$ cat config.mk
export PLATFORM = ihp-sg13g2
export DESIGN_NAME = ace_req_arbiter_flat
export DESIGN_NICKNAME = d
export VERILOG_FILES = /design/src/rtl/ace_req_if.sv /design/src/rtl/ace_req_arbiter.sv /design/src/flat_wrapper.sv
export SDC_FILE = /design/constraint.sdc
export NUM_CORES = 1
export LEC_CHECK = 0
export ABC_AREA = 1
export BUFFER_PORTS_ARGS = -buffer_cell sg13g2_buf_2
export CAP_MARGIN = 20
export CORE_MARGIN = 20
export CORE_UTILIZATION = 38
export CTS_BUF_LIST = sg13g2_buf_2
export DETAILED_ROUTE_END_ITERATION = 8
export HOLD_SLACK_MARGIN = 0.12
export SYNTH_ARGS = -nofsm -noshare
export SYNTH_HDL_FRONTEND = slang
export SYNTH_SLANG_ARGS = --single-unit
$ cat constraint.sdc
create_clock -name clk -period 1.1 [get_ports clk]
set_input_delay 0.055 -clock clk [delete_from_list [all_inputs] [get_ports clk]]
set_output_delay 0.055 -clock clk [all_outputs]
set_load 0.02 [all_outputs]
$ cat src/rtl/ace_req_if.sv
// ace_req_if: requester, command and status signals between the ACE request arbiter and its environment.
interface ace_req_if;
    logic       req0_valid, req1_valid;
    logic [1:0] req0_op, req1_op;
    logic       req0_ready, req1_ready;
    logic       req0_done, req1_done;
    logic       req0_err, req1_err;
    logic       read_req, write_req, invalid_req;
    logic       ace_ready;
    logic       busy, grant_id;

    modport slave (
        input  req0_valid, req1_valid, req0_op, req1_op, ace_ready,
        output req0_ready, req1_ready, req0_done, req1_done, req0_err, req1_err,
               read_req, write_req, invalid_req, busy, grant_id
    );

    modport master (
        output req0_valid, req1_valid, req0_op, req1_op, ace_ready,
        input  req0_ready, req1_ready, req0_done, req1_done, req0_err, req1_err,
               read_req, write_req, invalid_req, busy, grant_id
    );
endinterface

$ cat src/rtl/ace_req_arbiter.sv
// ace_req_arbiter: round-robin arbiter issuing one ACE command at a time from two requesters,
// with a bounded wait for controller completion.
module ace_req_arbiter #(
    parameter int TIMEOUT_CYCLES = 255
) (
    input logic        clk,
    input logic        rst,
    ace_req_if.slave   bus
);
    typedef enum logic [1:0] {IDLE, ISSUE, WAIT, DONE} state_t;

    state_t     state;
    logic [1:0] op;
    logic [7:0] timer;
    logic       last, gnt, take, expire;
    logic [1:0] gop;

    always_comb begin
        gnt    = (bus.req0_valid && bus.req1_valid) ? !last : bus.req1_valid;
        take   = !rst && state == IDLE && (bus.req0_valid || bus.req1_valid);
        gop    = gnt ? bus.req1_op : bus.req0_op;
        expire = (timer + 8'd1) == 8'(TIMEOUT_CYCLES);
    end

    assign bus.req0_ready  = take && !gnt;
    assign bus.req1_ready  = take && gnt;
    // Command pulses decode the latched op only while in ISSUE, so at most one is ever high.
    assign bus.read_req    = state == ISSUE && op == 2'b00;
    assign bus.write_req   = state == ISSUE && op == 2'b01;
    assign bus.invalid_req = state == ISSUE && op == 2'b10;

    always_ff @(posedge clk or posedge rst) begin
        if (rst) begin
            state         <= IDLE;
            op            <= 2'b00;
            timer         <= 8'd0;
            last          <= 1'b1;
            bus.grant_id  <= 1'b0;
            bus.busy      <= 1'b0;
            bus.req0_done <= 1'b0;
            bus.req1_done <= 1'b0;
            bus.req0_err  <= 1'b0;
            bus.req1_err  <= 1'b0;
        end else begin
            bus.req0_done <= 1'b0;
            bus.req1_done <= 1'b0;
            bus.req0_err  <= 1'b0;
            bus.req1_err  <= 1'b0;
            case (state)
                IDLE: if (take) begin
                    op           <= gop;
                    bus.grant_id <= gnt;
                    bus.busy     <= 1'b1;
                    if (gop == 2'b11) begin
                        state         <= DONE;
                        bus.req0_done <= !gnt;
                        bus.req1_done <= gnt;
                        bus.req0_err  <= !gnt;
                        bus.req1_err  <= gnt;
                    end else begin
                        state <= ISSUE;
                    end
                end
                ISSUE: begin
                    timer <= 8'd0;
                    state <= WAIT;
                end
                // Completion takes priority over a timeout landing in the same cycle.
                WAIT: if (bus.ace_ready || expire) begin
                    state         <= DONE;
                    bus.req0_done <= !bus.grant_id;
                    bus.req1_done <= bus.grant_id;
                    bus.req0_err  <= !bus.ace_ready && !bus.grant_id;
                    bus.req1_err  <= !bus.ace_ready && bus.grant_id;
                end else begin
                    timer <= timer + 8'd1;
                end
                DONE: begin
                    last     <= bus.grant_id;
                    bus.busy <= 1'b0;
                    state    <= IDLE;
                end
                default: state <= IDLE;
            endcase
        end
    end
endmodule

$ cat src/flat_wrapper.sv
// flat-port wrapper written by rule: the top's interface ports become plain ports
module ace_req_arbiter_flat 
#(
    parameter int TIMEOUT_CYCLES = 255
)
  (clk, rst, bus_req0_valid, bus_req1_valid, bus_req0_op, bus_req1_op, bus_ace_ready, bus_req0_ready, bus_req1_ready, bus_req0_done, bus_req1_done, bus_req0_err, bus_req1_err, bus_read_req, bus_write_req, bus_invalid_req, bus_busy, bus_grant_id);
  ace_req_if bus_i ();
  input logic clk;
  input logic rst;
  input wire logic [$bits(bus_i.req0_valid)-1:0] bus_req0_valid;
  input wire logic [$bits(bus_i.req1_valid)-1:0] bus_req1_valid;
  input wire logic [$bits(bus_i.req0_op)-1:0] bus_req0_op;
  input wire logic [$bits(bus_i.req1_op)-1:0] bus_req1_op;
  input wire logic [$bits(bus_i.ace_ready)-1:0] bus_ace_ready;
  output wire logic [$bits(bus_i.req0_ready)-1:0] bus_req0_ready;
  output wire logic [$bits(bus_i.req1_ready)-1:0] bus_req1_ready;
  output wire logic [$bits(bus_i.req0_done)-1:0] bus_req0_done;
  output wire logic [$bits(bus_i.req1_done)-1:0] bus_req1_done;
  output wire logic [$bits(bus_i.req0_err)-1:0] bus_req0_err;
  output wire logic [$bits(bus_i.req1_err)-1:0] bus_req1_err;
  output wire logic [$bits(bus_i.read_req)-1:0] bus_read_req;
  output wire logic [$bits(bus_i.write_req)-1:0] bus_write_req;
  output wire logic [$bits(bus_i.invalid_req)-1:0] bus_invalid_req;
  output wire logic [$bits(bus_i.busy)-1:0] bus_busy;
  output wire logic [$bits(bus_i.grant_id)-1:0] bus_grant_id;
  assign bus_i.req0_valid = bus_req0_valid;
  assign bus_i.req1_valid = bus_req1_valid;
  assign bus_i.req0_op = bus_req0_op;
  assign bus_i.req1_op = bus_req1_op;
  assign bus_i.ace_ready = bus_ace_ready;
  assign bus_req0_ready = bus_i.req0_ready;
  assign bus_req1_ready = bus_i.req1_ready;
  assign bus_req0_done = bus_i.req0_done;
  assign bus_req1_done = bus_i.req1_done;
  assign bus_req0_err = bus_i.req0_err;
  assign bus_req1_err = bus_i.req1_err;
  assign bus_read_req = bus_i.read_req;
  assign bus_write_req = bus_i.write_req;
  assign bus_invalid_req = bus_i.invalid_req;
  assign bus_busy = bus_i.busy;
  assign bus_grant_id = bus_i.grant_id;
  ace_req_arbiter #(.TIMEOUT_CYCLES(TIMEOUT_CYCLES)) u_core (.clk(clk), .rst(rst), .bus(bus_i));
endmodule
==> results of run 1 <==
==> synthesized netlist by cell type <==
master,n,area (um2)
nor2b_2,2,25.4
nand2_1,36,261
a21oi_1,5,45.4
nand2b_1,2,18.1
nor2_1,9,65.3
and3_1,1,12.7
inv_2,2,14.5
nand2_2,4,43.5
nor3_1,7,63.5
nand3_1,13,118
buf_1,1,7.26
nor3_2,1,16.3
o21ai_1,4,36.3
nor2_2,1,10.9
and2_1,1,9.07
buf_4,1,14.5
nand4_1,4,43.5
mux2_1,2,36.3
dfrbpq_1,19,931
nor2b_1,1,9.07
inv_1,16,87.1
==> area by class of cell <==
cell class              count  share of cell area (%)
clock buffers               5                    2.00
flip-flops and latches     19                    41.4
inverters                  18                    4.48
multi-input cells          93                    36.1
repair buffers             44                    15.7
clock inverters             1                   0.240
==> logic make-up (layout without fill, tap and decap cells) <==
family          count (synthesis)  in the layout  synth area share, %
compound gates                  9              9                 4.37
buf+inv                        20             68                 6.60
flops                          19             19                 49.8
mux                             2              2                 1.94
simple gates                   82             82                 37.3
==> power by group through the flow <==
stage          registers, uW  logic [uW]  clock network, uW
2_1_floorplan           1300         348                  0
3_3_place_gp            1270         570                  0
3_5_place_dp            1280         590                  0
4_1_cts                 1260         598                250
5_1_grt                 1280         664                274
6_report                1270         594                241
==> worst max-delay path: cells and delay by family, from the launching register on <==
family,cells,cell delay [ns]
AO/OA/AOI/OAI,2,0.14
buffers and inverters,4,0.30
AND/OR/NAND/NOR,5,0.42
flip-flops,1,0.21
==> worst paths after layout <==
kind / from / end / slack, ns / cells after the start
setup / recovery: u_core.timer[1] / u_core.timer[7] / -0.08 / 11
hold / removal: bus_ace_ready / u_core.bus.req0_err / 0.13 / 4
setup reg to reg: u_core.timer[1] / u_core.timer[7] / -0.08 / 11
hold reg to reg: u_core.bus.busy / u_core.bus.busy / 0.31 / 2
max in group asynchronous: rst / u_core.bus.req0_done / 0.58 / 3
min in group asynchronous: rst / u_core.timer[2] / 0.23 / 2
==> cells in the final DEF (no fill, tap or decap), drive strengths merged <==
| cell type | Yosys | routed |
|---|---|---|
| o21ai | 4 | 4 |
| and2 | 1 | 1 |
| nand2b | 2 | 2 |
| a21oi | 5 | 5 |
| dfrbpq | 19 | 19 |
| nor3 | 8 | 8 |
| nor2 | 10 | 10 |
| and3 | 1 | 1 |
| mux2 | 2 | 2 |
| nand4 | 4 | 4 |
| buf | 2 | 49 |
| nor2b | 3 | 3 |
| nand3 | 13 | 13 |
| inv | 18 | 19 |
| nand2 | 40 | 40 |
==> sequential cells by signal, summed over array words and instances, names as in the netlist <==
signal and cells:
u_core.bus.busy 1, u_core.state 2, u_core.bus.req1_err 1, u_core.bus.req0_done 1
u_core.bus.req1_done 1, u_core.bus.grant_id 1, u_core.timer 8, u_core.op 2
u_core.bus.req0_err 1, u_core.last 1
==> repair_timing <==
| action | CTS | global route |
|---|---|---|
| endpoints found under the setup margin | 13 | 13 |
| endpoints found under the hold margin | 0 | 0 |
| pin swaps | 4 | 4 |
| setup buffers | 3 | 3 |
| resized for setup | 6 | 2 |
==> per-stage QoR <==
step                cells  instance area (um2)  setup TNS, ns  util (%)
CTS                   177                 2240         -0.635      50.2
detailed placement    168                 2160         -0.484      48.2
floorplan             132                 1870              0         -
finish                180                 2270         -0.544      50.8
global route          180                 2270          -2.23      50.8
global placement      168                 2160      -0.000648      48.2
==> routing by layer <==
layer / GRT usage, % / part of all wire [%]
Metal2: 12.5 / 58
Metal3: 6.32 / 40
Metal4: 0 / 1.5
Metal5: 0 / 0.67
==> results.py, run 1 <==
metrics = {
    "outcome": {
        "status": "finished with violations",
        "violations": "setup timing",
    },
    "yosys": {
        "syn_inst": 132,
        "yosysSeqAreaShare_pct": 49.8,
        "syn_nets": 141,
        "synth.distinct_cells": 21,
        "yosysWarnings": 1,
        "synth-seq-cells": 19,
        "syn_area_um2": 1870,
        "syn_avg_cell_area_um2": 14.2,
    },
    "power": {
        "ir_worst_vdd_mv": 12.2,
        "seqPwrFrac_pct": 60.3,
        "power_frac_comb_pct": 28.2,
        "pwr_density_cell_nw_per_um2": 927,
        "leakage_uw": 0.145,
        "clockPowerShare_pct": 11.5,
        "netSwitchingFraction_pct": 29.1,
        "switchingPower_uw": 613,
        "intPower_uw": 1490,
        "p_total_uw": 2100,
    },
    "timing": {
        "drv_slew": 0,
        "drv_fanout": 0,
        "fin_crit_sh_pct": 107,
        "layout_setup_ws_ns": -0.0797,
        "worstMarginPinSlew_ns": 0.216,
        "slew_headroom_pct": 91.4,
        "period_needed_ns": 1.18,
        "finalHoldViolCount": 0,
        "hold_slack_ns": 0.126,
        "rsz0062_at_grt": "true",
        "setup_viol": 13,
        "max_freq_mhz": 848,
        "skew_ns": 0.00962,
    },
    "routing": {
        "wl_metal2_mm": 2.14,
        "routedWlPerCell_um": 20.6,
        "ant_nets": 0,
        "wl_metal3_mm": 1.48,
        "routed-wl-metal4_um": 57,
        "drc": 0,
        "drtIter0Drc": 81,
        "vias_per_cell": 5.42,
        "dr.pass1.iters": 4,
        "totalWireLength_mm": 3.70,
        "vias": 975,
    },
    "worst_setup_path": {
        "max_stage_delay_ns": 0.21,
        "worstPathCellList": "nand2_2, nor3_2, nand4_1, buf_1, buf_1, buf_1, buf_1, o21ai_1, a21oi_1, nand2_1, nand2_1",
        "cp_max_fo": 3,
        "crit_top_cell": "buf_1",
        "worstSetupPathType": "reg2reg",
        "cp-end-kind": "register",
        "worst-endpoint-arrival_ns": 1.26,
        "startpoint_type": "register",
        "slowest_stage": "dfrbpq_2",
        "required_ns": 1.18,
    },
    "clocking": {
        "cts_made_buffers": 5,
        "worstSkewPairLatency_ns": 0.19,
        "clk_pin_slew_ns": 0.06,
        "numClockSinks": 19,
        "hold_buffers": 0,
        "htreeDepth": 2,
        "cts_tree": "done",
        "clockBufferDepth": 2,
        "cts_root_buf": "buf_2",
    },
    "cells_and_area": {
        "diodes": 0,
        "regArea_um2": 940,
        "multiInputGateArea_um2": 820,
        "area_growth_pct": 21.5,
        "layout.nets": 190,
        "layout.filler_cells": 276,
        "drive_gt1_share_pct": 23.3,
    },
    "global_routing": {
        "grt_remaining_overflow": 0,
        "antenna_found_initial": 0,
        "grt_pass1_vias": 967,
        "track_usage_pct": 4.49,
        "grt_start_max_net_pins": 9,
        "grt_pass1_wl_mm": 5.90,
    },
    "placed_design": {
        "globalplace.congestion": 0.506,
        "dp_hpwl_mm": 2.94,
        "place_ws_ns": -0.0620,
        "io_buffer_count": 19,
    },
    "floorplanning": {
        "tap_cells": 0,
        "die_h_um": 110,
        "fp.coreArea_um2": 4470,
        "io_pins": 20,
        "num_rows": 17,
        "start_util_pct": 41.8,
        "dieArea_um2": 12100,
        "die_w_um": 110,
    },
    "run": {
        "maxCapViolCount": 0,
    },
    "hold_path": {
        "hp-class": "in2reg",
    },
}
Power figures use the tool's default switching activity.
==> inputs of run 2 (changes only) <==
--- a/config.mk
+++ b/config.mk
@@ -13,2 +13,3 @@
 export CTS_BUF_LIST = sg13g2_buf_2
+export CTS_CLUSTER_DIAMETER = 120
 export DETAILED_ROUTE_END_ITERATION = 8
--- a/constraint.sdc
+++ b/constraint.sdc
@@ -3,2 +3,2 @@
 set_output_delay 0.055 -clock clk [all_outputs]
-set_load 0.02 [all_outputs]
+set_load 0.05 [all_outputs]
==> results.py, run 2 (synthesis results as in run 1) <==
metrics = {
    "floorplanning": {
        "dieArea_um2": 12100,
        "tap_cells": 0,
        "io_pins": 20,
        "die_w_um": 110,
        "fp.coreArea_um2": 4470,
        "die_h_um": 110,
        "num_rows": 17,
        "start_util_pct": 41.8,
    },
    "cells_and_area": {
        "post-route-util_pct": 52.1,
        "area_growth_pct": 24.8,
        "diodes": 0,
        "top_regs": "u_core.timer x8, u_core.op x2, u_core.state x2",
        "layout.nets": 191,
        "layout_common_cells": "nand2_1 (30), buf_2 (27), buf_1 (20)",
        "final_common_cell": "nand2_1",
        "regMostFlops": "u_core.timer",
        "finalInstanceArea_um2": 2330,
        "largest_register_ffs": 8,
        "layout.filler_cells": 267,
        "drive_gt1_share_pct": 27.6,
    },
    "hold_path": {
        "hp-class": "in2reg",
        "worst_hold_path.endpoint": "u_core.op[0]",
        "min_from": "bus_req0_op[0]",
        "hold_depth": 4,
    },
    "routing": {
        "dr.pass1.iters": 4,
        "drtIter0Drc": 130,
        "ant_nets": 0,
        "vias": 1024,
        "totalWireLength_mm": 3.73,
        "wl_metal3_mm": 1.54,
        "routedWlPerCell_um": 20.6,
        "vias_per_cell": 5.66,
        "drc": 0,
        "wl_metal2_mm": 1.98,
        "routed-wl-metal4_um": 205,
    },
    "power": {
        "pwr_density_cell_nw_per_um2": 955,
        "ir_worst_vdd_mv": 7.38,
        "leakage_uw": 0.145,
    },
    "run": {
        "maxCapViolCount": 0,
    },
    "placed_design": {
        "place_area_um2": 2150,
        "globalplace.congestion": 0.504,
        "dp_hpwl_mm": 2.74,
        "place_ws_ns": -0.0191,
        "io_buffer_count": 19,
    },
    "clocking": {
        "numClockSinks": 19,
        "cts_tree": "done",
        "cts_made_buffers": 5,
        "clk_pin_slew_ns": 0.07,
        "clockBufferDepth": 2,
        "worstSkewPairLatency_ns": 0.20,
        "cts_root_buf": "buf_2",
        "htreeDepth": 2,
    },
    "timing": {
        "setup_viol": 13,
        "fin_crit_sh_pct": 106,
        "skew_ns": 0.0166,
        "layout_setup_ws_ns": -0.0640,
        "tns_ns": -0.451,
        "finalHoldViolCount": 0,
        "period_needed_ns": 1.16,
        "slew_headroom_pct": 91.4,
        "max_freq_mhz": 859,
        "drv_slew": 0,
        "worstMarginPinSlew_ns": 0.215,
        "rsz0062_at_grt": "true",
        "hold_slack_ns": 0.148,
        "drv_fanout": 0,
    },
    "worst_setup_path": {
        "worst_r2r_path_depth": 8,
        "cp_max_fo": 4,
        "reg2reg_from": "u_core.timer[2]",
        "worstSetupPathType": "reg2reg",
        "cp-end-kind": "register",
        "startpoint_type": "register",
        "required_ns": 1.19,
        "worstReg2RegEnd": "u_core.timer[0]",
        "worst-endpoint-arrival_ns": 1.25,
        "r2r_setup_slack_ns": -0.06,
    },
    "global_routing": {
        "grt_pass1_vias": 959,
        "grt_pass1_wl_mm": 5.74,
        "grt_remaining_overflow": 0,
        "grt_start_max_net_pins": 9,
        "track_usage_pct": 4.40,
        "antenna_found_initial": 0,
    },
    "outcome": {
        "violations": "setup timing",
        "status": "finished with violations",
    },
}
[run 2: power breakdown]
group / total [uW] / internal (uW) / switching [uW]
clock network: 243 / 93.1 / 150
registers: 1260 / 1180 / 80.9
logic: 718 / 228 / 490
[run 2: cell type report]
class                      instances  area (um2)  area share, %
sequential                        19         936           40.2
clock inverter                     1        5.44          0.233
timing repair buffer              45         392           16.8
multi-input combinational         93         851           36.5
clock buffer                       5        45.4           1.95
inverter                          18         102           4.36
[run 2: routing by layer]
layer	part of all wire, %	vias up	track usage, %
Metal2	53	441	11.2
Metal4	5.5	0	0.118
Metal1	-	539	-
Metal5	0	-	0
Metal3	41	44	6.85
[run 2: timing repair]
| item | in CTS | in global routing |
|---|---|---|
| resized for setup | 7 | 8 |
| setup buffers | 3 | 3 |
| pin swaps | 1 | 5 |
| setup endpoints to repair | 11 | 18 |
| hold endpoints to repair | 3 | 0 |
| hold buffers | 2 | 0 |
[run 2: stage by stage]
step                      total power, uW  std cells
after floorplan                      1740        132
after global placement               1950        167
after detailed placement             1960        167
after CTS                            2220        178
after global routing                 2340        181
final                                2230        181
[run 2: worst max-delay path, cell delays in order (launching register included)]
cell	delay [ns]
dfrbpq_2	0.21
nand2_2	0.07
nor3_2	0.11
nand4_1	0.15
nand3_1	0.09
nand3_1	0.16
buf_1	0.13
nand2b_1	0.08
nand2_1	0.04
[run 2: worst max path at each step]
stage / from / to / slack (ns) / cells past startpoint
floorplan: u_core.state[0] / u_core.bus.req0_done / 0.02 / 5
global placement: u_core.timer[2] / u_core.timer[5] / 0.01 / 9
detailed placement: u_core.timer[2] / u_core.timer[3] / -0.02 / 9
CTS: u_core.timer[2] / u_core.timer[4] / -0.03 / 8
global route: u_core.timer[2] / u_core.timer[4] / -0.18 / 8
finish: u_core.timer[2] / u_core.timer[0] / -0.06 / 8
==> inputs of run 3 (changes only) <==
- PLACE_DENSITY: unset -> 0.59
==> results.py, run 3 (synthesis results as in run 1) <==
metrics = {
    "clocking": {
        "cts_root_buf": "buf_2",
        "cts_made_buffers": 5,
        "clk_pin_slew_ns": 0.06,
        "worstSkewPairLatency_ns": 0.19,
        "numClockSinks": 19,
        "htreeDepth": 2,
        "clockBufferDepth": 2,
        "cts_tree": "done",
    },
    "floorplanning": {
        "num_rows": 17,
        "dieArea_um2": 12100,
        "start_util_pct": 41.8,
        "die_w_um": 110,
        "fp.coreArea_um2": 4470,
        "io_pins": 20,
        "tap_cells": 0,
        "die_h_um": 110,
    },
    "cells_and_area": {
        "diodes": 0,
        "area_growth_pct": 30.1,
        "layout.nets": 200,
        "layout.filler_cells": 276,
        "layout_common_cells": "buf_2 (27), buf_1 (27), nand2_1 (26)",
        "top_regs": "u_core.timer x8, u_core.op x2, u_core.state x2",
        "largest_register_ffs": 8,
        "regMostFlops": "u_core.timer",
        "drive_gt1_share_pct": 28.9,
        "fin_cells": 190,
        "multiInputGateArea_um2": 856,
        "regArea_um2": 938,
    },
    "timing": {
        "slew_headroom_pct": 90.2,
        "finalHoldViolCount": 0,
        "skew_ns": 0.0125,
        "max_freq_mhz": 847,
        "period_needed_ns": 1.18,
        "setup_viol": 9,
        "worstMarginPinSlew_ns": 0.245,
        "rsz0062_at_grt": "true",
        "drv_fanout": 0,
        "drv_slew": 0,
        "fin_crit_sh_pct": 107,
        "layout_setup_ws_ns": -0.0807,
    },
    "global_routing": {
        "grt_pass1_wl_mm": 5.98,
        "grt_start_max_net_pins": 9,
        "grt_pass1_vias": 1003,
        "track_usage_pct": 4.42,
        "antenna_found_initial": 0,
        "grt_remaining_overflow": 0,
    },
    "worst_setup_path": {
        "worst-endpoint-arrival_ns": 1.25,
        "cp-end-kind": "register",
        "required_ns": 1.17,
        "startpoint_type": "register",
        "r2r_setup_slack_ns": -0.08,
        "worst_r2r_path_depth": 10,
        "cp_max_fo": 4,
        "worstSetupPathType": "reg2reg",
    },
    "placed_design": {
        "dp_hpwl_mm": 2.90,
        "globalplace.congestion": 0.518,
        "io_buffer_count": 19,
        "post-place-cells": 172,
    },
    "routing": {
        "drc": 0,
        "ant_nets": 0,
        "drtIter0Drc": 68,
        "vias_per_cell": 5.24,
        "totalWireLength_mm": 3.73,
        "routedWlPerCell_um": 19.6,
        "vias": 996,
        "dr.pass1.iters": 4,
    },
    "hold_path": {
        "hold_depth": 4,
        "hp-class": "in2reg",
    },
    "outcome": {
        "violations": "setup timing",
        "status": "finished with violations",
    },
    "power": {
        "pwr_density_cell_nw_per_um2": 951,
        "leakage_uw": 0.136,
        "ir_worst_vdd_mv": 11.4,
        "p_total_uw": 2310,
    },
    "run": {
        "maxCapViolCount": 0,
    },
}
==> run 3: what timing repair did <==
item | 4_1_cts | 5_1_grt
resized for setup | 8 | 12
hold endpoints to repair | 3 | 3
hold buffers | 2 | 1
setup endpoints to repair | 11 | 14
pin swaps | 4 | 1
setup buffers | 6 | 3
==> run 3: worst max-delay path: stages (launching register included) <==
cell and delay (ns):
dfrbpq_2 0.22, nand2_2 0.06, nor3_2 0.11, nand3_1 0.11, nand2_1 0.07, nand3_1 0.11, nand3_1 0.11, nand2_2 0.10
buf_2 0.10, nand2_1 0.03, nand2_1 0.04
==> run 3: worst paths after layout <==
check,start,endpoint
max,u_core.timer[1],u_core.timer[5]
max in group asynchronous,rst,u_core.timer[5]
min in group asynchronous,rst,u_core.bus.busy
min reg2reg,u_core.bus.busy,u_core.bus.busy
max reg2reg,u_core.timer[1],u_core.timer[5]
min,bus_req0_op[0],u_core.op[0]
==> run 3: layer usage <==
layer	routed length [um]	global-route usage (%)	vias up
Metal5	0	0	-
Metal4	6	0	0
Metal3	1590	7.24	2
Metal2	2130	10.9	441
Metal1	-	-	553
==> run 3: metrics by stage <==
| step | TNS (ns) | util, % | worst slack (ns) | hold slack [ns] | instance area [um2] |
|---|---|---|---|---|---|
| after floorplan | 0 | - | 0.0165 | 0.204 | 1870 |
| after global placement | -0.112 | 49.0 | -0.0206 | 0.282 | 2190 |
| after detailed placement | -0.363 | 49.0 | -0.0443 | 0.288 | 2190 |
| after CTS | -0.340 | 52.3 | -0.0558 | 0.153 | 2340 |
| after global routing | -1.83 | 54.4 | -0.201 | 0.149 | 2430 |
| final | -0.554 | 54.4 | -0.0807 | 0.161 | 2430 |
==> run 3: area by class of cell <==
class / instances / area share [%]
Inverter: 18 / 4.25
Clock buffer: 5 / 1.87
Multi-Input combinational cell: 93 / 35.2
Timing Repair Buffer: 54 / 19.9
Clock inverter: 1 / 0.224
Sequential cell: 19 / 38.6
==> run 3: report_power, final <==
group	total (uW)	switching, uW	internal [uW]
combinational	799	507	292
clock	243	150	93.3
sequential	1270	86.7	1180
total	2310	744	1570
